<file path="config.mk">
export PLATFORM = asap7
export DESIGN_NAME = lsu_tlb_wr_fmt_flat
export DESIGN_NICKNAME = d
export VERILOG_FILES = /design/src/rtl/lsu_tlb_wr_fmt_pkg.sv /design/src/rtl/lsu_tlb_wr_fmt_if.sv /design/src/rtl/lsu_tlb_wr_fmt_enc.sv /design/src/rtl/lsu_tlb_wr_fmt.sv /design/src/flat_wrapper.sv
export SDC_FILE = /design/constraint.sdc
export NUM_CORES = 1
export LEC_CHECK = 0
export BUFFER_PORTS_ARGS = -buffer_cell BUFx3_ASAP7_75t_R
export CAP_MARGIN = 20
export CORE_MARGIN = 0.5
export CORE_UTILIZATION = 54
export CORNER = BC
export DETAILED_ROUTE_END_ITERATION = 8
export MAX_ROUTING_LAYER = M5
export PLACE_DENSITY = 0.76
export SLEW_MARGIN = 20
export SYNTH_ARGS = -nofsm -noshare
export SYNTH_HDL_FRONTEND = slang
export SYNTH_HIERARCHICAL = 1
export SYNTH_MINIMUM_KEEP_SIZE = 0
export SYNTH_SLANG_ARGS = --single-unit
</file>
<file path="constraint.sdc">
# times in ps, capacitances in fF
create_clock -name rclk -period 400 [get_ports rclk]
set_input_delay 120 -clock rclk [delete_from_list [all_inputs] [get_ports rclk]]
set_output_delay 120 -clock rclk [all_outputs]
set_load 0.5 [all_outputs]
</file>
<file path="src/rtl/lsu_tlb_wr_fmt_pkg.sv">
// Shared definitions for the DTLB write-format path: STLB field positions,
// ASI write-type encodings, controller states and parity helpers.
package lsu_tlb_wr_fmt_pkg;

  localparam int STLB_TAG_W          = 59;
  localparam int STLB_TAG_V          = 58;
  localparam int STLB_TAG_SZ0        = 57;
  localparam int STLB_TAG_NFO        = 56;
  localparam int STLB_TAG_IE         = 55;
  localparam int STLB_TAG_U          = 54;
  localparam int STLB_TAG_VA_47_28_HI = 53;
  localparam int STLB_TAG_VA_47_28_LO = 34;
  localparam int STLB_TAG_VA_27_22_HI = 33;
  localparam int STLB_TAG_VA_27_22_LO = 28;
  localparam int STLB_TAG_VA_27_22_V  = 27;
  localparam int STLB_TAG_VA_21_16_V  = 25;
  localparam int STLB_TAG_VA_21_16_HI = 23;
  localparam int STLB_TAG_VA_21_16_LO = 18;
  localparam int STLB_TAG_VA_15_13_V  = 16;
  localparam int STLB_TAG_VA_15_13_HI = 15;
  localparam int STLB_TAG_VA_15_13_LO = 13;
  localparam int STLB_TAG_CTX_HI      = 12;
  localparam int STLB_TAG_CTX_LO      = 0;
  // Bits 54 (U), 26 and 24 are outside tag parity coverage.
  localparam logic [58:0] STLB_TAG_PAR_MASK = 59'h7BF_FFFF_FAFF_FFFF;

  localparam int STLB_DATA_W         = 43;
  localparam int STLB_DATA_PARITY    = 42;
  localparam int STLB_DATA_NFO       = 41;
  localparam int STLB_DATA_IE        = 40;
  localparam int STLB_DATA_PA_HI     = 38;
  localparam int STLB_DATA_PA_LO     = 12;
  localparam int STLB_DATA_SEL2      = 11;
  localparam int STLB_DATA_SEL1      = 10;
  localparam int STLB_DATA_SEL0      = 9;
  localparam int STLB_DATA_ATTR_HI   = 5;
  localparam int STLB_DATA_ATTR_LO   = 0;

  typedef enum logic [1:0] {
    ASI_WR_TAGACC  = 2'b00,
    ASI_WR_DATAIN  = 2'b01,
    ASI_WR_DATAACC = 2'b10,
    ASI_WR_RSVD    = 2'b11
  } asi_wr_type_e;

  typedef enum logic {
    ST_IDLE = 1'b0,
    ST_PEND = 1'b1
  } wr_state_e;

  function automatic logic stlb_tag_parity(input logic [58:0] tag);
    return ^(tag & STLB_TAG_PAR_MASK);
  endfunction

  function automatic logic stlb_data_parity(input logic [41:0] data);
    return ^data;
  endfunction

endpackage

</file>
<file path="src/rtl/lsu_tlb_wr_fmt_if.sv">
// ASI store request bus and DTLB write request bus between the LSU and DTLB.
interface lsu_tlb_wr_fmt_if
  import lsu_tlb_wr_fmt_pkg::*;
#(
  parameter int TIDW = 2
);
  logic                   asi_wr_vld;
  logic [1:0]             asi_wr_type;
  logic [TIDW-1:0]        asi_wr_tid;
  logic [5:0]             asi_wr_idx;
  logic [63:0]            asi_wr_data;
  logic                   tlb_wr_ack;
  logic                   tlb_wr_vld;
  logic                   tlb_wr_idx_vld;
  logic [5:0]             tlb_wr_idx;
  logic [STLB_TAG_W-1:0]  tlb_wr_tte_tag;
  logic [STLB_DATA_W-1:0] tlb_wr_tte_data;
  logic                   tlb_wr_tte_tag_parity;
  logic                   tlb_wr_tte_data_parity;
  logic                   lsu_tlbwr_busy;
  logic                   lsu_tlbwr_sz_err;
  logic                   lsu_tlbwr_ovf;

  modport master (
    output asi_wr_vld, asi_wr_type, asi_wr_tid, asi_wr_idx, asi_wr_data, tlb_wr_ack,
    input  tlb_wr_vld, tlb_wr_idx_vld, tlb_wr_idx, tlb_wr_tte_tag, tlb_wr_tte_data,
           tlb_wr_tte_tag_parity, tlb_wr_tte_data_parity, lsu_tlbwr_busy,
           lsu_tlbwr_sz_err, lsu_tlbwr_ovf
  );

  modport slave (
    input  asi_wr_vld, asi_wr_type, asi_wr_tid, asi_wr_idx, asi_wr_data, tlb_wr_ack,
    output tlb_wr_vld, tlb_wr_idx_vld, tlb_wr_idx, tlb_wr_tte_tag, tlb_wr_tte_data,
           tlb_wr_tte_tag_parity, tlb_wr_tte_data_parity, lsu_tlbwr_busy,
           lsu_tlbwr_sz_err, lsu_tlbwr_ovf
  );
endinterface

</file>
<file path="src/rtl/lsu_tlb_wr_fmt_enc.sv">
// Combinational TTE-to-STLB formatter: page-size decode, tag/data packing, parity.
module lsu_tlb_wr_fmt_enc
  import lsu_tlb_wr_fmt_pkg::*;
(
  input  logic [47:0]            tagacc,
  input  logic [63:0]            wr_data,
  output logic                   sz_ok,
  output logic [STLB_TAG_W-1:0]  tag,
  output logic [STLB_DATA_W-1:0] data,
  output logic                   tag_par,
  output logic                   data_par
);
  logic [2:0] sz;
  logic [2:0] sel;
  logic       unused_data_bits;

  assign sz = {wr_data[48], wr_data[62:61]};
  assign unused_data_bits = ^{wr_data[58:49], wr_data[47:40], wr_data[12:7], wr_data[0]};

  // Only 8K/64K/4M/256M pages exist in the STLB; sel marks which VA chunks are masked.
  always_comb begin
    sel   = 3'b000;
    sz_ok = 1'b1;
    case (sz)
      3'b000:  sel = 3'b000;
      3'b001:  sel = 3'b001;
      3'b011:  sel = 3'b011;
      3'b101:  sel = 3'b111;
      default: begin
        sel   = 3'b000;
        sz_ok = 1'b0;
      end
    endcase
  end

  always_comb begin
    tag = 59'h0;
    tag[STLB_TAG_V]   = wr_data[63];
    tag[STLB_TAG_SZ0] = wr_data[61];
    tag[STLB_TAG_NFO] = wr_data[60];
    tag[STLB_TAG_IE]  = wr_data[59];
    tag[STLB_TAG_U]   = 1'b0;
    tag[STLB_TAG_VA_47_28_HI:STLB_TAG_VA_47_28_LO] = tagacc[47:28];
    tag[STLB_TAG_VA_27_22_HI:STLB_TAG_VA_27_22_LO] = tagacc[27:22];
    tag[STLB_TAG_VA_21_16_HI:STLB_TAG_VA_21_16_LO] = tagacc[21:16];
    tag[STLB_TAG_VA_15_13_HI:STLB_TAG_VA_15_13_LO] = tagacc[15:13];
    tag[STLB_TAG_CTX_HI:STLB_TAG_CTX_LO]           = tagacc[12:0];
    tag[STLB_TAG_VA_27_22_V] = ~sel[2];
    tag[STLB_TAG_VA_21_16_V] = ~sel[1];
    tag[STLB_TAG_VA_15_13_V] = ~sel[0];
  end

  always_comb begin
    data = 43'h0;
    data[STLB_DATA_PARITY] = 1'b0;
    data[STLB_DATA_NFO]    = wr_data[60];
    data[STLB_DATA_IE]     = wr_data[59];
    data[STLB_DATA_PA_HI:STLB_DATA_PA_LO]     = wr_data[39:13];
    data[STLB_DATA_SEL2]   = sel[2];
    data[STLB_DATA_SEL1]   = sel[1];
    data[STLB_DATA_SEL0]   = sel[0];
    data[STLB_DATA_ATTR_HI:STLB_DATA_ATTR_LO] = wr_data[6:1];
  end

  assign tag_par  = stlb_tag_parity(tag);
  assign data_par = stlb_data_parity(data[41:0]);

endmodule

</file>
<file path="src/rtl/lsu_tlb_wr_fmt.sv">
// DTLB write-side controller: per-thread Tag Access registers, IDLE/PEND
// request controller and the registered TLB write request outputs.
module lsu_tlb_wr_fmt
  import lsu_tlb_wr_fmt_pkg::*;
#(
  parameter int NTHR = 4,
  parameter int TIDW = 2
)(
  input  logic                    rclk,
  input  logic                    rst_l,
  lsu_tlb_wr_fmt_if.slave         wr
);
  wr_state_e               state_q, state_d;
  logic [47:0]             tagacc_q [NTHR];
  logic [47:0]             tagacc_d [NTHR];
  logic                    vld_q, vld_d;
  logic                    idx_vld_q, idx_vld_d;
  logic [5:0]              idx_q, idx_d;
  logic [STLB_TAG_W-1:0]   tag_q, tag_d;
  logic [STLB_DATA_W-1:0]  data_q, data_d;
  logic                    tpar_q, tpar_d;
  logic                    dpar_q, dpar_d;
  logic                    sz_err_q, sz_err_d;
  logic                    ovf_q, ovf_d;

  logic                    is_tagacc;
  logic                    is_tlb_st;
  logic                    enc_sz_ok;
  logic [STLB_TAG_W-1:0]   enc_tag;
  logic [STLB_DATA_W-1:0]  enc_data;
  logic                    enc_tpar;
  logic                    enc_dpar;

  assign is_tagacc = wr.asi_wr_vld && (wr.asi_wr_type == ASI_WR_TAGACC);
  assign is_tlb_st = wr.asi_wr_vld && ((wr.asi_wr_type == ASI_WR_DATAIN) ||
                                       (wr.asi_wr_type == ASI_WR_DATAACC));

  lsu_tlb_wr_fmt_enc u_enc (
    .tagacc   (tagacc_q[wr.asi_wr_tid]),
    .wr_data  (wr.asi_wr_data),
    .sz_ok    (enc_sz_ok),
    .tag      (enc_tag),
    .data     (enc_data),
    .tag_par  (enc_tpar),
    .data_par (enc_dpar)
  );

  // Next-state: Tag Access updates are independent of the write controller.
  always_comb begin
    state_d   = state_q;
    tagacc_d  = tagacc_q;
    idx_vld_d = idx_vld_q;
    idx_d     = idx_q;
    tag_d     = tag_q;
    data_d    = data_q;
    tpar_d    = tpar_q;
    dpar_d    = dpar_q;
    sz_err_d  = 1'b0;
    ovf_d     = 1'b0;

    if (is_tagacc) begin
      tagacc_d[wr.asi_wr_tid] = wr.asi_wr_data[47:0];
    end else begin
      tagacc_d = tagacc_q;
    end

    case (state_q)
      ST_IDLE: begin
        if (is_tlb_st && enc_sz_ok) begin
          state_d   = ST_PEND;
          idx_vld_d = (wr.asi_wr_type == ASI_WR_DATAACC);
          idx_d     = wr.asi_wr_idx;
          tag_d     = enc_tag;
          data_d    = enc_data;
          tpar_d    = enc_tpar;
          dpar_d    = enc_dpar;
        end else if (is_tlb_st) begin
          sz_err_d = 1'b1;
        end else begin
          state_d = ST_IDLE;
        end
      end
      ST_PEND: begin
        // A store coinciding with the ack is still dropped: one idle cycle is guaranteed.
        ovf_d = is_tlb_st;
        if (wr.tlb_wr_ack) begin
          state_d = ST_IDLE;
        end else begin
          state_d = ST_PEND;
        end
      end
      default: state_d = ST_IDLE;
    endcase

    vld_d = (state_d == ST_PEND);
  end

  // State and output registers with synchronous active-low reset.
  always_ff @(posedge rclk) begin
    if (!rst_l) begin
      state_q <= ST_IDLE;
      for (int i = 0; i < NTHR; i++) begin
        tagacc_q[i] <= 48'h0;
      end
      vld_q     <= 1'b0;
      idx_vld_q <= 1'b0;
      idx_q     <= 6'h0;
      tag_q     <= 59'h0;
      data_q    <= 43'h0;
      tpar_q    <= 1'b0;
      dpar_q    <= 1'b0;
      sz_err_q  <= 1'b0;
      ovf_q     <= 1'b0;
    end else begin
      state_q   <= state_d;
      tagacc_q  <= tagacc_d;
      vld_q     <= vld_d;
      idx_vld_q <= idx_vld_d;
      idx_q     <= idx_d;
      tag_q     <= tag_d;
      data_q    <= data_d;
      tpar_q    <= tpar_d;
      dpar_q    <= dpar_d;
      sz_err_q  <= sz_err_d;
      ovf_q     <= ovf_d;
    end
  end

  assign wr.tlb_wr_vld             = vld_q;
  assign wr.lsu_tlbwr_busy         = vld_q;
  assign wr.tlb_wr_idx_vld         = idx_vld_q;
  assign wr.tlb_wr_idx             = idx_q;
  assign wr.tlb_wr_tte_tag         = tag_q;
  assign wr.tlb_wr_tte_data        = data_q;
  assign wr.tlb_wr_tte_tag_parity  = tpar_q;
  assign wr.tlb_wr_tte_data_parity = dpar_q;
  assign wr.lsu_tlbwr_sz_err       = sz_err_q;
  assign wr.lsu_tlbwr_ovf          = ovf_q;

endmodule

</file>
<file path="src/flat_wrapper.sv">
// flat-port wrapper written by rule: the top's interface ports become plain ports
module lsu_tlb_wr_fmt_flat import lsu_tlb_wr_fmt_pkg::*;
#(
  parameter int NTHR = 4,
  parameter int TIDW = 2
)
  (rclk, rst_l, wr_asi_wr_vld, wr_asi_wr_type, wr_asi_wr_tid, wr_asi_wr_idx, wr_asi_wr_data, wr_tlb_wr_ack, wr_tlb_wr_vld, wr_tlb_wr_idx_vld, wr_tlb_wr_idx, wr_tlb_wr_tte_tag, wr_tlb_wr_tte_data, wr_tlb_wr_tte_tag_parity, wr_tlb_wr_tte_data_parity, wr_lsu_tlbwr_busy, wr_lsu_tlbwr_sz_err, wr_lsu_tlbwr_ovf);
  lsu_tlb_wr_fmt_if #(.TIDW(TIDW)) wr_i ();
  input  logic rclk;
  input  logic rst_l;
  input wire logic [$bits(wr_i.asi_wr_vld)-1:0] wr_asi_wr_vld;
  input wire logic [$bits(wr_i.asi_wr_type)-1:0] wr_asi_wr_type;
  input wire logic [$bits(wr_i.asi_wr_tid)-1:0] wr_asi_wr_tid;
  input wire logic [$bits(wr_i.asi_wr_idx)-1:0] wr_asi_wr_idx;
  input wire logic [$bits(wr_i.asi_wr_data)-1:0] wr_asi_wr_data;
  input wire logic [$bits(wr_i.tlb_wr_ack)-1:0] wr_tlb_wr_ack;
  output wire logic [$bits(wr_i.tlb_wr_vld)-1:0] wr_tlb_wr_vld;
  output wire logic [$bits(wr_i.tlb_wr_idx_vld)-1:0] wr_tlb_wr_idx_vld;
  output wire logic [$bits(wr_i.tlb_wr_idx)-1:0] wr_tlb_wr_idx;
  output wire logic [$bits(wr_i.tlb_wr_tte_tag)-1:0] wr_tlb_wr_tte_tag;
  output wire logic [$bits(wr_i.tlb_wr_tte_data)-1:0] wr_tlb_wr_tte_data;
  output wire logic [$bits(wr_i.tlb_wr_tte_tag_parity)-1:0] wr_tlb_wr_tte_tag_parity;
  output wire logic [$bits(wr_i.tlb_wr_tte_data_parity)-1:0] wr_tlb_wr_tte_data_parity;
  output wire logic [$bits(wr_i.lsu_tlbwr_busy)-1:0] wr_lsu_tlbwr_busy;
  output wire logic [$bits(wr_i.lsu_tlbwr_sz_err)-1:0] wr_lsu_tlbwr_sz_err;
  output wire logic [$bits(wr_i.lsu_tlbwr_ovf)-1:0] wr_lsu_tlbwr_ovf;
  assign wr_i.asi_wr_vld = wr_asi_wr_vld;
  assign wr_i.asi_wr_type = wr_asi_wr_type;
  assign wr_i.asi_wr_tid = wr_asi_wr_tid;
  assign wr_i.asi_wr_idx = wr_asi_wr_idx;
  assign wr_i.asi_wr_data = wr_asi_wr_data;
  assign wr_i.tlb_wr_ack = wr_tlb_wr_ack;
  assign wr_tlb_wr_vld = wr_i.tlb_wr_vld;
  assign wr_tlb_wr_idx_vld = wr_i.tlb_wr_idx_vld;
  assign wr_tlb_wr_idx = wr_i.tlb_wr_idx;
  assign wr_tlb_wr_tte_tag = wr_i.tlb_wr_tte_tag;
  assign wr_tlb_wr_tte_data = wr_i.tlb_wr_tte_data;
  assign wr_tlb_wr_tte_tag_parity = wr_i.tlb_wr_tte_tag_parity;
  assign wr_tlb_wr_tte_data_parity = wr_i.tlb_wr_tte_data_parity;
  assign wr_lsu_tlbwr_busy = wr_i.lsu_tlbwr_busy;
  assign wr_lsu_tlbwr_sz_err = wr_i.lsu_tlbwr_sz_err;
  assign wr_lsu_tlbwr_ovf = wr_i.lsu_tlbwr_ovf;
  lsu_tlb_wr_fmt #(.NTHR(NTHR), .TIDW(TIDW)) u_core (.rclk(rclk), .rst_l(rst_l), .wr(wr_i));
endmodule
</file>
Word level (Yosys, flattened, before mapping)
Cells that the tools add are included.
Widths: inputs -> output; s select.
{"block": "classes", "addsub": 0, "n_mul": 0, "div": 0, "magnitude_cmp": 2, "n_eq_ne": 5, "shift": 0, "mux": 12, "bitwise_logic": 6, "reduce_logical": 13}
{"cell": "$bwmux 192", "n": 1}
{"cell": "$mux 48", "n": 3}
{"cell": "$bmux 48 s2", "n": 1}
{"cell": "$demux 48 s2", "n": 1}
{"cell": "$reduce_xor 59->1", "n": 1}
{"cell": "$reduce_xor 42->1", "n": 1}
{"cell": "$pmux 3 s3", "n": 1}
{"cell": "$not 1->1", "n": 5}
{"cell": "$logic_and 1x1->1", "n": 4}
{"cell": "$mux 1", "n": 4}
{"cell": "$reduce_and 2->1", "n": 2}
{"cell": "$reduce_or 4->1", "n": 1}
{"cell": "$eq 3x1->1 const B", "n": 1}
{"cell": "$eq 3x2->1 const B", "n": 1}
{"cell": "$eq 3x3->1 const B", "n": 1}
{"cell": "$ge 3x3->1 const B", "n": 1}
{"cell": "$logic_not 3->1", "n": 1}
{"cell": "$lt 3x1->1 const B", "n": 1}
{"cell": "$not 2->3", "n": 1}
{"cell": "$reduce_or 3->1", "n": 1}
{"cell": "$eq 2x1->1 const B", "n": 1}
{"cell": "$eq 2x2->1 const B", "n": 1}
{"cell": "$logic_not 2->1", "n": 1}
{"cell": "$pmux 1 s2", "n": 1}
{"cell": "$logic_or 1x1->1", "n": 1}
{"block": "totals", "register_bits": 297, "latchBits": 0, "ramBits": 0, "mem_bits_ro": 0, "input_bits": 78, "out_inout_bits": 115, "elab_cells": 51, "n_memories": 0}

Depth between registers and ports, before layout
Gate-level depths: netlist (run 1).
{"block": "logic_depth", "ltp_word": 6, "depth_mapped": 13, "depth_no_buf": 10}

Hierarchy
The synthesis (run 1) kept the hierarchy.
{"module": "lsu_tlb_wr_fmt", "n_inst": 1, "cells_per_inst": 1667, "area_each_um2": 205.593, "seq_area_each_um2": 89.230}
{"module": "lsu_tlb_wr_fmt_enc", "n_inst": 1, "cells_per_inst": 197, "area_each_um2": 22.541, "seq_area_each_um2": 0.000}

Worst setup path before layout (run 1)
No wires, ideal clock.
{"block": "synth_timing", "path_kind": "input to register", "startpoint": "input wr_asi_wr_tid[1]", "endpoint": "register u_core.tpar_q (netlist: u_core/wr.tlb_wr_tte_tag_parity)", "setup_time_ps": 15.2, "arrival_ps": 375.2, "required_ps": 384.8, "slack_ps": 9.6, "path_stages": 13, "n_path_buf": 3, "path_cell_list": "BUFx3 > BUFx2 > BUFx2 > NAND2x1 > OA211x2 > AO21x1 > XOR2x2 > XNOR2x2 > XNOR2x1 > XNOR2x1 > XNOR2x1 > XNOR2x1 > OA211x2"}
{"block": "synth_via", "elab_chain_cells": 5}
{"item": "from (decl)", "line": "flat_wrapper.sv:13", "source": "input wire logic [$bits(wr_i.asi_wr_tid)-1:0] wr_asi_wr_tid;"}
{"item": "$not 2->3 (not written as such)", "line": "lsu_tlb_wr_fmt.sv:39", "source": ".tagacc (tagacc_q[wr.asi_wr_tid]),"}
{"item": "$bmux 48 s2", "line": "lsu_tlb_wr_fmt.sv:39"}
{"item": "$mux 48 (not written as such) (2 in series)", "line": "lsu_tlb_wr_fmt.sv:39"}
{"item": "$reduce_xor 59->1", "line": "lsu_tlb_wr_fmt_pkg.sv:52", "source": "return ^(tag & STLB_TAG_PAR_MASK);"}
{"item": "via u_core.enc_tpar", "line": "lsu_tlb_wr_fmt.sv:31", "source": "logic enc_tpar;"}
{"item": "to (signal assigned)", "line": "lsu_tlb_wr_fmt.sv:122", "source": "tpar_q <= tpar_d;"}
{"item": "to (decl)", "line": "lsu_tlb_wr_fmt.sv:21", "source": "logic tpar_q, tpar_d;"}
The timed path passes the listed nets, and every way through them passes these cells. The select of a mux whose other input is x is not followed.
A chain may end at the register's enable or synchronous reset.

Worst setup path in the final report (run 1)
{"block": "layout_timing", "startpoint": "input wr_asi_wr_tid[0]", "endpoint": "register u_core.tpar_q (netlist: u_core/wr.tlb_wr_tte_tag_parity)"}
The elaborated chain is that of the path after synthesis.

==> run summary, run 1 <==
STATUS
------------------------------------------------------------------------------------
Outcome                                                                    completed

CLOCK TREE
------------------------------------------------------------------------------------
CTS Hold Bufs                                                                      0
Number of buffers inserted during clock tree synthesis                            37
Number of buffers on the longest clock path                                        3
Clk Latency, worst-skew pair                                                   74 ps
CTS clk-pin slew, worst paths                                                  12 ps
# Post-CTS Setup Buffers                                                           0
CTS H-tree depth                                                                   2
Num Clock Sinks                                                                  306
PostCTS Resize Cnt                                                                 0
Buffer type at the clock tree root                                             BUFx4
TritonCTS clock tree                                                            done

FINISH
------------------------------------------------------------------------------------
Final-stage net count                                                           1943
Number of filler cells placed in the layout                                     2203
Share of the core filled with cells                                            0.588
Total area of multi-input combinational cells                                104 µm²
Share of final-layout standard cells stronger than drive strength 1            0.382
Number of antenna cells inserted                                                   0
Post-route insts no fill                                                        2038
Combined flip-flop and latch cell area                                      89.2 µm²
Post-route cell area                                                         244 µm²
Synthesis-to-layout area growth                                                6.80%

DIE
------------------------------------------------------------------------------------
Site row count                                                                    75
Chip width                                                                   21.6 µm
Die area                                                                     465 µm²
Die H                                                                        21.6 µm
Core Region                                                                  414 µm²
Number of placed I/O pins                                                        193
Starting utilization of the core area                                          0.550

FLOW RUN
------------------------------------------------------------------------------------
Maxcap violations                                                                  0

POWER AND IR DROP
------------------------------------------------------------------------------------
Final Total Pwr                                                              2790 µW
Combinational Power Share                                                      0.202
Peak supply drop                                                             4.33 mV
PD cells                                                                11400 nW/µm²
Switching Fraction                                                             0.255
Leak                                                                        0.168 µW
Design internal power                                                        2080 µW
Seq pwr share                                                                  0.444
Clock network fraction of total power                                          0.353
Net switching component of the power                                          711 µW

SETUP PATH
------------------------------------------------------------------------------------
Crit-path max FO                                                                 146
Cell type of the slowest stage on the worst timing path                       AO21x1
R2R setup slack                                                               143 ps
Startpoint type of the worst setup path                                    input pin
FF-to-FF Start                                                          u_core/tagacc_q[69]
Library cell appearing most often on the critical path                       XNOR2x1
Delay contributed by the slowest stage of the critical path                    52 ps
Worst path cell trace                                                   BUFx3 > BUFx24 > AO21x1 > XOR2x2 > XNOR2x2 > XNOR2x1 > XNOR2x1 > XNOR2x1 > XNOR2x1 > OA211x2
Crit path from                                                          wr_asi_wr_tid[0]
Critical path capture point type                                            register
Data arrival, critical path                                                   439 ps
Critical path start-end classification                                  input pin to register
Worst endpoint required time                                                  464 ps

WORST HOLD PATH
------------------------------------------------------------------------------------
Startpoint of the most critical hold path                               u_core/wr.lsu_tlbwr_busy
Worst hold-check path type                                              register to register

TIMING
------------------------------------------------------------------------------------
Max-slew violations                                                                0
Tightest hold margin                                                         44.7 ps
Setup repair after global routing missed its margin                            false
Relative max-transition margin                                                 0.188
Post-Route Skew                                                              4.55 ps
Max Freq                                                                    2670 MHz
Final setup viols                                                                  0
Count of final hold-check violations                                               0
Tcrit/Tclk final                                                               0.938
Slew of the pin with the lowest slew margin                                   260 ps
Shortest period the worst path allows                                         375 ps

YOSYS
------------------------------------------------------------------------------------
Xor and xnor fraction of the mapped netlist area                              0.0644
Cells after Synth                                                               1864
FF+latch count, synth                                                            306
Share of synthesized area occupied by flip-flops and latches                   0.391
Adder and majority cell fraction of the synthesized area                    0.000575
Post-synth cell types                                                             27
Mean area per synthesized cell                                             0.122 µm²
Synthesized-area fraction occupied by ao, oa, aoi and oai cells                0.259
Number of synthesis warnings                                                      34
Largest family of logic cells by synthesized area                       compound AO/OA/AOI/OAI gates
Simple-gate share of the synthesized area                                      0.131
Post-synthesis cell area                                                     228 µm²

DRT
------------------------------------------------------------------------------------
Detailed-router iteration count before antenna repair                              7
DRC marker count from the first detailed-route iteration                         636
Total routed wirelength                                                      5070 µm
Final ANT Viol Nets                                                                0
DR DRC count                                                                       0
DR vias                                                                        16457
Number of vias per cell after detailed routing                                  8.08
Routed length per instance                                                   2.49 µm

PLACED DESIGN
------------------------------------------------------------------------------------
Post-DP Area                                                                 234 µm²
Cell Count Post-Placement                                                       1975
Count of input and output buffers                                                182
Placed wire-length estimate                                                  3100 µm
Weighted congestion at the end of routability-driven global placement          0.599

GRT
------------------------------------------------------------------------------------
Global routing usage on M2                                                     0.327
GR Util All Layers                                                             0.168
Overflow after GRT                                                                 0
Vias in the first global route                                                 14882
Global-route wire length before repair                                       7760 µm
M4 Use GR                                                                     0.0303
M3 track utilization from global routing                                       0.249
Largest net degree at the start of global routing                                147
Layer with the highest usage after global routing                                 M2

through the flow:
step | setup TNS [ps] | setup slack, ps
2_1_floorplan | 0 | 9.59
3_3_place_gp | -1.36 | -1.36
3_5_place_dp | -3.35 | -3.35
4_1_cts | 0 | 79.1
5_1_grt | 0 | 73.9
6_report | 0 | 25.0
critical path: cells and delay by family:
family | cells | cell delay (ps)
buffers and inverters | 2 | 37
AOI/OAI and AO/OA | 2 | 72
xor gates and xnor gates | 6 | 126
cell usage after synthesis:
master | count | area (µm²)
MAJx2 | 1 | 0.131
AND2x2 | 3 | 0.262
AND3x1 | 3 | 0.262
OA211x2 | 349 | 40.7
TIELOx1 | 1 | 0.0437
OR2x2 | 2 | 0.175
OR4x1 | 95 | 9.70
OAI21x1 | 2 | 0.233
NAND2x1 | 50 | 4.37
BUFx6f | 6 | 0.875
XNOR2x1 | 28 | 4.90
INVx1 | 317 | 13.9
BUFx2 | 274 | 20.0
OR5x1 | 49 | 5.72
AND4x1 | 5 | 0.510
BUFx3 | 2 | 0.175
INVx2 | 1 | 0.0583
AOI21x1 | 1 | 0.117
NOR2x1 | 50 | 4.37
OR3x1 | 48 | 4.20
NAND2x2 | 1 | 0.146
DFFHQNx1 | 306 | 89.2
XNOR2x2 | 47 | 7.54
AO21x1 | 207 | 18.1
AND5x1 | 1 | 0.117
OR3x2 | 1 | 0.102
XOR2x2 | 14 | 2.25
path summary, 6_finish.rpt:
path / endpoint / cells past startpoint
worst min-delay path: u_core/wr.lsu_tlbwr_sz_err / 1
worst max register to register: u_core/wr.tlb_wr_tte_tag_parity / 10
worst min register to register: u_core/wr.lsu_tlbwr_sz_err / 1
worst max-delay path: u_core/wr.tlb_wr_tte_tag_parity / 10
final cells by class:
class | instances | share of cell area
clock buffer | 59 | 0.0367
timing repair buffer | 236 | 0.0925
sequential | 306 | 0.366
tie | 9 | 0.00162
clock inverter | 3 | 0.000898
tap | 150 | 0.0180
inverter | 318 | 0.0573
multi-input combinational | 957 | 0.427
power groups by stage:
stage / combinational (µW) / sequential [µW] / clock, µW
floorplan: 463 / 1270 / 0
global placement: 557 / 1270 / 0
detailed placement: 561 / 1280 / 0
CTS: 562 / 1240 / 987
global route: 586 / 1240 / 1030
finish: 564 / 1240 / 985
logic make-up (layout without fill, tap and decap cells):
| family | count (synthesis) | count (layout) |
|---|---|---|
| flip-flops | 306 | 306 |
| AO/OA/AOI/OAI | 559 | 559 |
| other | 1 | 9 |
| XOR/XNOR | 89 | 89 |
| adder cells (fa/ha/maj) | 1 | 1 |
| AND/OR/NAND/NOR | 308 | 308 |
| buffers and inverters | 600 | 616 |
layer usage:
metal / part of all wire / routed length, µm
M7: 0 / 0
M6: 0 / 0
M5: 0.024 / 120
M4: 0.12 / 625
M3: 0.46 / 2340
M2: 0.39 / 1990
cell usage in the layout, fill, tap and decap left out, drive strengths merged, types with 9 or more instances in the layout:
cell type,instances
AO21,207
BUF,295
DFFHQN,306
INV,321
NAND2,51
NOR2,50
OA211,349
OR3,49
OR4,95
OR5,49
TIELO,9
XNOR2,75
XOR2,14
registers in the layout, summed over array words and instances (netlist names):
signal                            flops
u_core/tagacc_q                     192
u_core/wr.tlb_wr_tte_tag             59
u_core/wr.tlb_wr_tte_data            43
u_core/wr.tlb_wr_idx                  6
u_core/wr.lsu_tlbwr_busy              1
u_core/wr.lsu_tlbwr_ovf               1
u_core/wr.lsu_tlbwr_sz_err            1
u_core/wr.tlb_wr_idx_vld              1
u_core/wr.tlb_wr_tte_data_parity      1
u_core/wr.tlb_wr_tte_tag_parity       1
No activity file was read; power rests on OpenSTA's default activity.
==> run 2, diff against run 1 <==
==> constraint.sdc (replaced) <==
# times in ps, capacitances in fF
create_clock -name rclk -period 400 [get_ports rclk]
set_input_delay 60 -clock rclk [delete_from_list [all_inputs] [get_ports rclk]]
set_output_delay 60 -clock rclk [all_outputs]
set_load 0.5 [all_outputs]
==> run 2 against run 1 <==
  * Sequential share of layout area grew 0.44 points
  * Critical path depth grew 2
  * Largest cell class unchanged
  * Total power shrank 1.1%
  * Combinational power shrank 1%
  * Highest routed layer unchanged
  * Global-route usage shrank 0.27 points
  * Die area is the same
  * Maximum frequency grew 30%
==> run summary, run 2 (synthesis results as in run 1) <==
STATUS
------------------------------------------------------------------------------------
Outcome                                                                    completed

CLOCK TREE
------------------------------------------------------------------------------------
CTS clk-pin slew, worst paths                                                  13 ps
CTS Hold Bufs                                                                      0
Clk Latency, worst-skew pair                                                   74 ps
Number of buffers inserted during clock tree synthesis                            36
Buffer type at the clock tree root                                             BUFx4
# Post-CTS Setup Buffers                                                           0
PostCTS Resize Cnt                                                                 0
CTS H-tree depth                                                                   2
Number of buffers on the longest clock path                                        3
Num Clock Sinks                                                                  306
TritonCTS clock tree                                                            done

DIE
------------------------------------------------------------------------------------
Chip width                                                                   21.6 µm
Core Region                                                                  414 µm²
Starting utilization of the core area                                          0.550
Die area                                                                     465 µm²
Number of placed I/O pins                                                        193
Die H                                                                        21.6 µm
Site row count                                                                    75

PLACED DESIGN
------------------------------------------------------------------------------------
Count of input and output buffers                                                182
Placed wire-length estimate                                                  2930 µm
Worst-case setup slack after placement                                       42.9 ps
Weighted congestion at the end of routability-driven global placement          0.589

TIMING
------------------------------------------------------------------------------------
Setup TNS                                                                       0 ps
Max Freq                                                                    3470 MHz
Relative max-transition margin                                                 0.116
Max-slew violations                                                                0
Post-Route Skew                                                              4.55 ps
Count of final hold-check violations                                               0
Shortest period the worst path allows                                         288 ps
Slew of the pin with the lowest slew margin                                   283 ps
Setup repair after global routing missed its margin                            false
Tcrit/Tclk final                                                               0.720
Final setup viols                                                                  0
Worst-case setup margin in the final layout                                   112 ps

DRT
------------------------------------------------------------------------------------
DR DRC count                                                                       0
Detailed-router iteration count before antenna repair                              4
Total routed wirelength                                                      4980 µm
Number of vias per cell after detailed routing                                  8.12
DRC marker count from the first detailed-route iteration                         556
DR vias                                                                        16358
Final ANT Viol Nets                                                                0
Routed length per instance                                                   2.47 µm

FLOW RUN
------------------------------------------------------------------------------------
Maxcap violations                                                                  0

SETUP PATH
------------------------------------------------------------------------------------
R2R setup slack                                                               139 ps
Delay contributed by the slowest stage of the critical path                    34 ps
Critical path start-end classification                                  input pin to register
Endpoint of the lowest-slack register-to-register path                  u_core/wr.tlb_wr_tte_tag_parity
Crit path from                                                          wr_asi_wr_tid[1]
Data arrival, critical path                                                   352 ps
FF-to-FF Start                                                          u_core/tagacc_q[69]
Worst endpoint required time                                                  464 ps
Crit-path max FO                                                                  35
Cell type of the slowest stage on the worst timing path                       BUFx6f
Startpoint type of the worst setup path                                    input pin
Library cell appearing most often on the critical path                       XNOR2x1
Register-to-Register Path Depth                                                   10
Critical path capture point type                                            register
Worst path cell trace                                                   BUFx4 > BUFx6f > NAND2x1 > OA211x2 > AO21x1 > XNOR2x2 > XNOR2x2 > XNOR2x1 > XNOR2x1 > XNOR2x1 > XNOR2x1 > OA211x2

WORST HOLD PATH
------------------------------------------------------------------------------------
Worst-case hold path end point                                          u_core/wr.tlb_wr_idx[0]
Instance count along the most critical hold path                                   2
Worst hold-check path type                                              input pin to register
Startpoint of the most critical hold path                               wr_asi_wr_idx[0]

FINISH
------------------------------------------------------------------------------------
Most common library cell in the layout ignoring fill and taps                OA211x2
Number of flip-flops under the largest register name                             192
Number of antenna cells inserted                                                   0
Share of final-layout standard cells stronger than drive strength 1            0.374
Synthesis-to-layout area growth                                                5.52%
Final-stage net count                                                           1918
Commonest cells after routing, fill and taps aside                      OA211x2 (349), INVx1 (315), DFFHQNx1 (306)
Register with the most flip-flops                                       u_core/tagacc_q

GRT
------------------------------------------------------------------------------------
Vias in the first global route                                                 14732
GR Util All Layers                                                             0.165
Global-route wire length before repair                                       7640 µm
Overflow after GRT                                                                 0
Largest net degree at the start of global routing                                113

POWER AND IR DROP
------------------------------------------------------------------------------------
PD cells                                                                11500 nW/µm²
Leak                                                                        0.165 µW
Peak supply drop                                                             3.60 mV

==> run 2: stage by stage <==
stage / area (µm²) / hold slack, ps / power, µW / cells / utilization
after CTS: 241 / 1.72 / 2760 / 2015 / 0.581
final: 241 / 5.57 / 2760 / 2015 / 0.581
after detailed placement: 232 / 45.8 / 1830 / 1952 / 0.559
after global routing: 241 / 0.309 / 2820 / 2015 / 0.581
after floorplan: 228 / 43.9 / 1740 / 1872 / -
after global placement: 232 / 45.6 / 1820 / 1952 / 0.559
==> run 2: routing by layer <==
metal | global-route usage | wire (µm) | up-vias
M7 | - | 0 | -
M3 | 0.238 | 2280 | 1222
M4 | 0.0290 | 603 | 156
M6 | - | 0 | 0
M2 | 0.327 | 1960 | 8755
M1 | - | - | 6225
M5 | 0.0290 | 146 | 0
==> run 2: power breakdown <==
group | internal (µW) | leakage (µW) | switching, µW
Combinational | 289 | 0.108 | 266
Sequential | 1220 | 0.0502 | 15.9
Clock | 542 | 0.00749 | 420
==> run 2: worst max path at each step <==
stage	endpoint	slack, ps	cells after the start
finish	u_core/wr.tlb_wr_tte_tag_parity	112	12
global route	u_core/wr.tlb_wr_tte_tag_parity	113	12
CTS	u_core/wr.tlb_wr_tte_tag_parity	126	12
detailed placement	u_core/wr.tlb_wr_tte_tag_parity	43	12
global placement	u_core/wr.tlb_wr_tte_tag_parity	43	12
floorplan	u_core/wr.tlb_wr_tte_tag_parity	70	13
==> run 2: final cells by class <==
cell class	instances	area, µm²
sequential	306	89.2
fill	2169	174
clock buffer	60	8.78
timing repair buffer	212	19.8
multi-input combinational	957	104
tap	150	4.37
inverter	318	14.0
tie	9	0.394
clock inverter	3	0.219
==> run 2: critical path, delay by kind of cell <==
kind,cells,cell delay [ps]
buffers and inverters,2,64
XOR/XNOR,6,123
AO/OA/AOI/OAI,3,66
AND/OR/NAND/NOR,1,8
==> run 3, diff against run 2 <==
--- a/config.mk
+++ b/config.mk
@@ -8,11 +8,11 @@
 export BUFFER_PORTS_ARGS = -buffer_cell BUFx3_ASAP7_75t_R
 export CAP_MARGIN = 20
 export CORE_MARGIN = 0.5
-export CORE_UTILIZATION = 54
+export CORE_UTILIZATION = 56
 export CORNER = BC
 export DETAILED_ROUTE_END_ITERATION = 8
 export MAX_ROUTING_LAYER = M5
-export PLACE_DENSITY = 0.76
+export PLACE_DENSITY = 0.75
 export SLEW_MARGIN = 20
 export SYNTH_ARGS = -nofsm -noshare
 export SYNTH_HDL_FRONTEND = slang
==> constraint.sdc (replaced) <==
# times in ps, capacitances in fF
create_clock -name rclk -period 275 [get_ports rclk]
set_input_delay 41.25 -clock rclk [delete_from_list [all_inputs] [get_ports rclk]]
set_output_delay 41.25 -clock rclk [all_outputs]
set_load 0.5 [all_outputs]
==> run 3 against run 2 <==
  * Clock skew is 0.54 ps higher
  * Total power is 47% higher
  * Cell count is 5.8% higher
  * Routed wire length is 5.6% higher
  * Via count is 4.8% higher
  * Die area is 3.4% lower
  * Clock power is 44% higher
  * Sequential share of layout area is 1.3 points lower
  * Worst hold slack worse by 0.58 ps
  * Critical path depth is 2 lower
  * Combinational power is 53% higher
==> run summary, run 3 (synthesis results as in run 1) <==
CLOCK TREE
------------------------------------------------------------------------------------
Clk Latency, worst-skew pair                                                   74 ps
Num Clock Sinks                                                                  306
CTS clk-pin slew, worst paths                                                  12 ps
CTS H-tree depth                                                                   2
Number of buffers inserted during clock tree synthesis                            37
Number of buffers on the longest clock path                                        3
Buffer type at the clock tree root                                             BUFx4
TritonCTS clock tree                                                            done

POWER AND IR DROP
------------------------------------------------------------------------------------
Final Total Pwr                                                              4040 µW
Leak                                                                        0.172 µW
PD cells                                                                16200 nW/µm²
Peak supply drop                                                             5.18 mV

DRT
------------------------------------------------------------------------------------
Final ANT Viol Nets                                                                0
DR DRC count                                                                       0
DRC marker count from the first detailed-route iteration                         622
Routed length per instance                                                   2.47 µm
Total routed wirelength                                                      5260 µm
Number of vias per cell after detailed routing                                  8.05
DR vias                                                                        17149
Detailed-router iteration count before antenna repair                              4

SETUP PATH
------------------------------------------------------------------------------------
Startpoint type of the worst setup path                                     register
Critical path capture point type                                            register
Endpoint of the lowest-slack register-to-register path                  u_core/wr.tlb_wr_tte_tag_parity
Cell family with most CP delay                                          XOR/XNOR gates
Total number of cells along the worst setup path                                  10
Worst path cell trace                                                   NAND2x1 > OA211x2 > AO21x1 > XOR2x2 > XNOR2x1 > XNOR2x1 > XNOR2x2 > XNOR2x1 > XNOR2x1 > OA211x2
Data arrival, critical path                                                   312 ps
Last element of the critical path                                       u_core/wr.tlb_wr_tte_tag_parity
Critical path start-end classification                                  register to register
Crit-path max FO                                                                   2
Delay contributed by the slowest stage of the critical path                    41 ps
R2R setup slack                                                                27 ps
Sum of buffers and inverters on the critical path                                  0
Worst endpoint required time                                                  339 ps
Library cell appearing most often on the critical path                       XNOR2x1
Register-to-Register Path Depth                                                   10
FF-to-FF Start                                                          u_core/tagacc_q[66]
Cell type of the slowest stage on the worst timing path                     DFFHQNx1
Crit path from                                                          u_core/tagacc_q[66]

FLOW RUN
------------------------------------------------------------------------------------
Maxcap violations                                                                  0

FINISH
------------------------------------------------------------------------------------
Share of final-layout standard cells stronger than drive strength 1            0.411
Total area of multi-input combinational cells                                104 µm²
Register with the most flip-flops                                       u_core/tagacc_q
Combined flip-flop and latch cell area                                      89.2 µm²
Commonest cells after routing, fill and taps aside                      OA211x2 (349), INVx1 (315), DFFHQNx1 (306)
Number of flip-flops under the largest register name                             192
Share of the core filled with cells                                            0.621
Most common library cell in the layout ignoring fill and taps                OA211x2
Synthesis-to-layout area growth                                                9.48%
Number of antenna cells inserted                                                   0
Final-stage net count                                                           2034
Number of filler cells placed in the layout                                     2123

GRT
------------------------------------------------------------------------------------
Overflow after GRT                                                                 0
Largest net degree at the start of global routing                                 95
GR Util All Layers                                                             0.179
Global-route wire length before repair                                       8090 µm
Vias in the first global route                                                 15426

TIMING
------------------------------------------------------------------------------------
Post-Route Skew                                                              5.09 ps
Count of final hold-check violations                                               0
Max Freq                                                                    4030 MHz
Shortest period the worst path allows                                         248 ps
Relative max-transition margin                                                 0.623
Slew of the pin with the lowest slew margin                                   121 ps
Setup repair after global routing missed its margin                            false
Tcrit/Tclk final                                                               0.903
Max-slew violations                                                                0
Final setup viols                                                                  0

WORST HOLD PATH
------------------------------------------------------------------------------------
Worst hold-check path type                                              input pin to register
Instance count along the most critical hold path                                   3

DIE
------------------------------------------------------------------------------------
Die H                                                                        21.2 µm
Core Region                                                                  402 µm²
Number of placed I/O pins                                                        193
Starting utilization of the core area                                          0.567
Chip width                                                                   21.2 µm
Die area                                                                     449 µm²
Site row count                                                                    74

PLACED DESIGN
------------------------------------------------------------------------------------
Placed wire-length estimate                                                  3190 µm
Weighted congestion at the end of routability-driven global placement          0.599
Count of input and output buffers                                                182

STATUS
------------------------------------------------------------------------------------
Outcome                                                                    completed

run 3: worst min path at each step:
stage | startpoint | to | slack (ps)
4_1_cts | wr_asi_wr_type[0] | u_core/wr.tlb_wr_idx_vld | 0.09
5_1_grt | wr_asi_wr_data[21] | u_core/wr.tlb_wr_tte_data[20] | 0.002
6_report | wr_asi_wr_data[12] | u_core/tagacc_q[108] | 5
2_1_floorplan | u_core/wr.lsu_tlbwr_busy | u_core/wr.lsu_tlbwr_sz_err | 44
3_5_place_dp | u_core/wr.lsu_tlbwr_busy | u_core/wr.lsu_tlbwr_sz_err | 48
3_3_place_gp | u_core/wr.lsu_tlbwr_busy | u_core/wr.lsu_tlbwr_sz_err | 48
run 3: through the flow:
step                      hold WS, ps  TNS, ps  worst slack (ps)  area, µm²  cells
after detailed placement         48.2    -38.8             -38.8        235   1992
after global routing          0.00166        0              21.1        250   2131
final                            4.99        0              26.8        250   2131
after global placement           47.6    -39.5             -39.5        235   1992
after floorplan                  43.9    -9.73             -9.73        230   1872
after CTS                      0.0866        0              26.9        249   2115
run 3: layout make-up:
class,count,area share
tap,148,0.0173
timing repair buffer,327,0.116
tie,9,0.00158
sequential,306,0.357
inverter,318,0.0559
clock inverter,1,0.000292
clock buffer,65,0.0357
multi-input combinational,957,0.416
run 3: timing repair:
action                                 in CTS  in global routing
endpoints found under the hold margin      51                 19
hold buffers                               57                 16
setup buffers                               0                  0
resized for setup                           0                  0
run 3: layer usage:
layer	track usage	wire, µm
M6	-	0
M7	-	0
M4	0.0315	627
M5	0.0365	171
M3	0.274	2540
M2	0.331	1920
run 3: tightest hold or removal path, delay by kind of cell:
family	cells	cell delay [ps]
and+or+nand+nor	1	10
AOI/OAI and AO/OA	1	16
buffers and inverters	1	11
run 3: report_power, final:
group	leakage (µW)	internal [µW]	switching, µW
clock network	0.00731	776	612
logic	0.114	450	399
registers	0.0502	1780	23.2
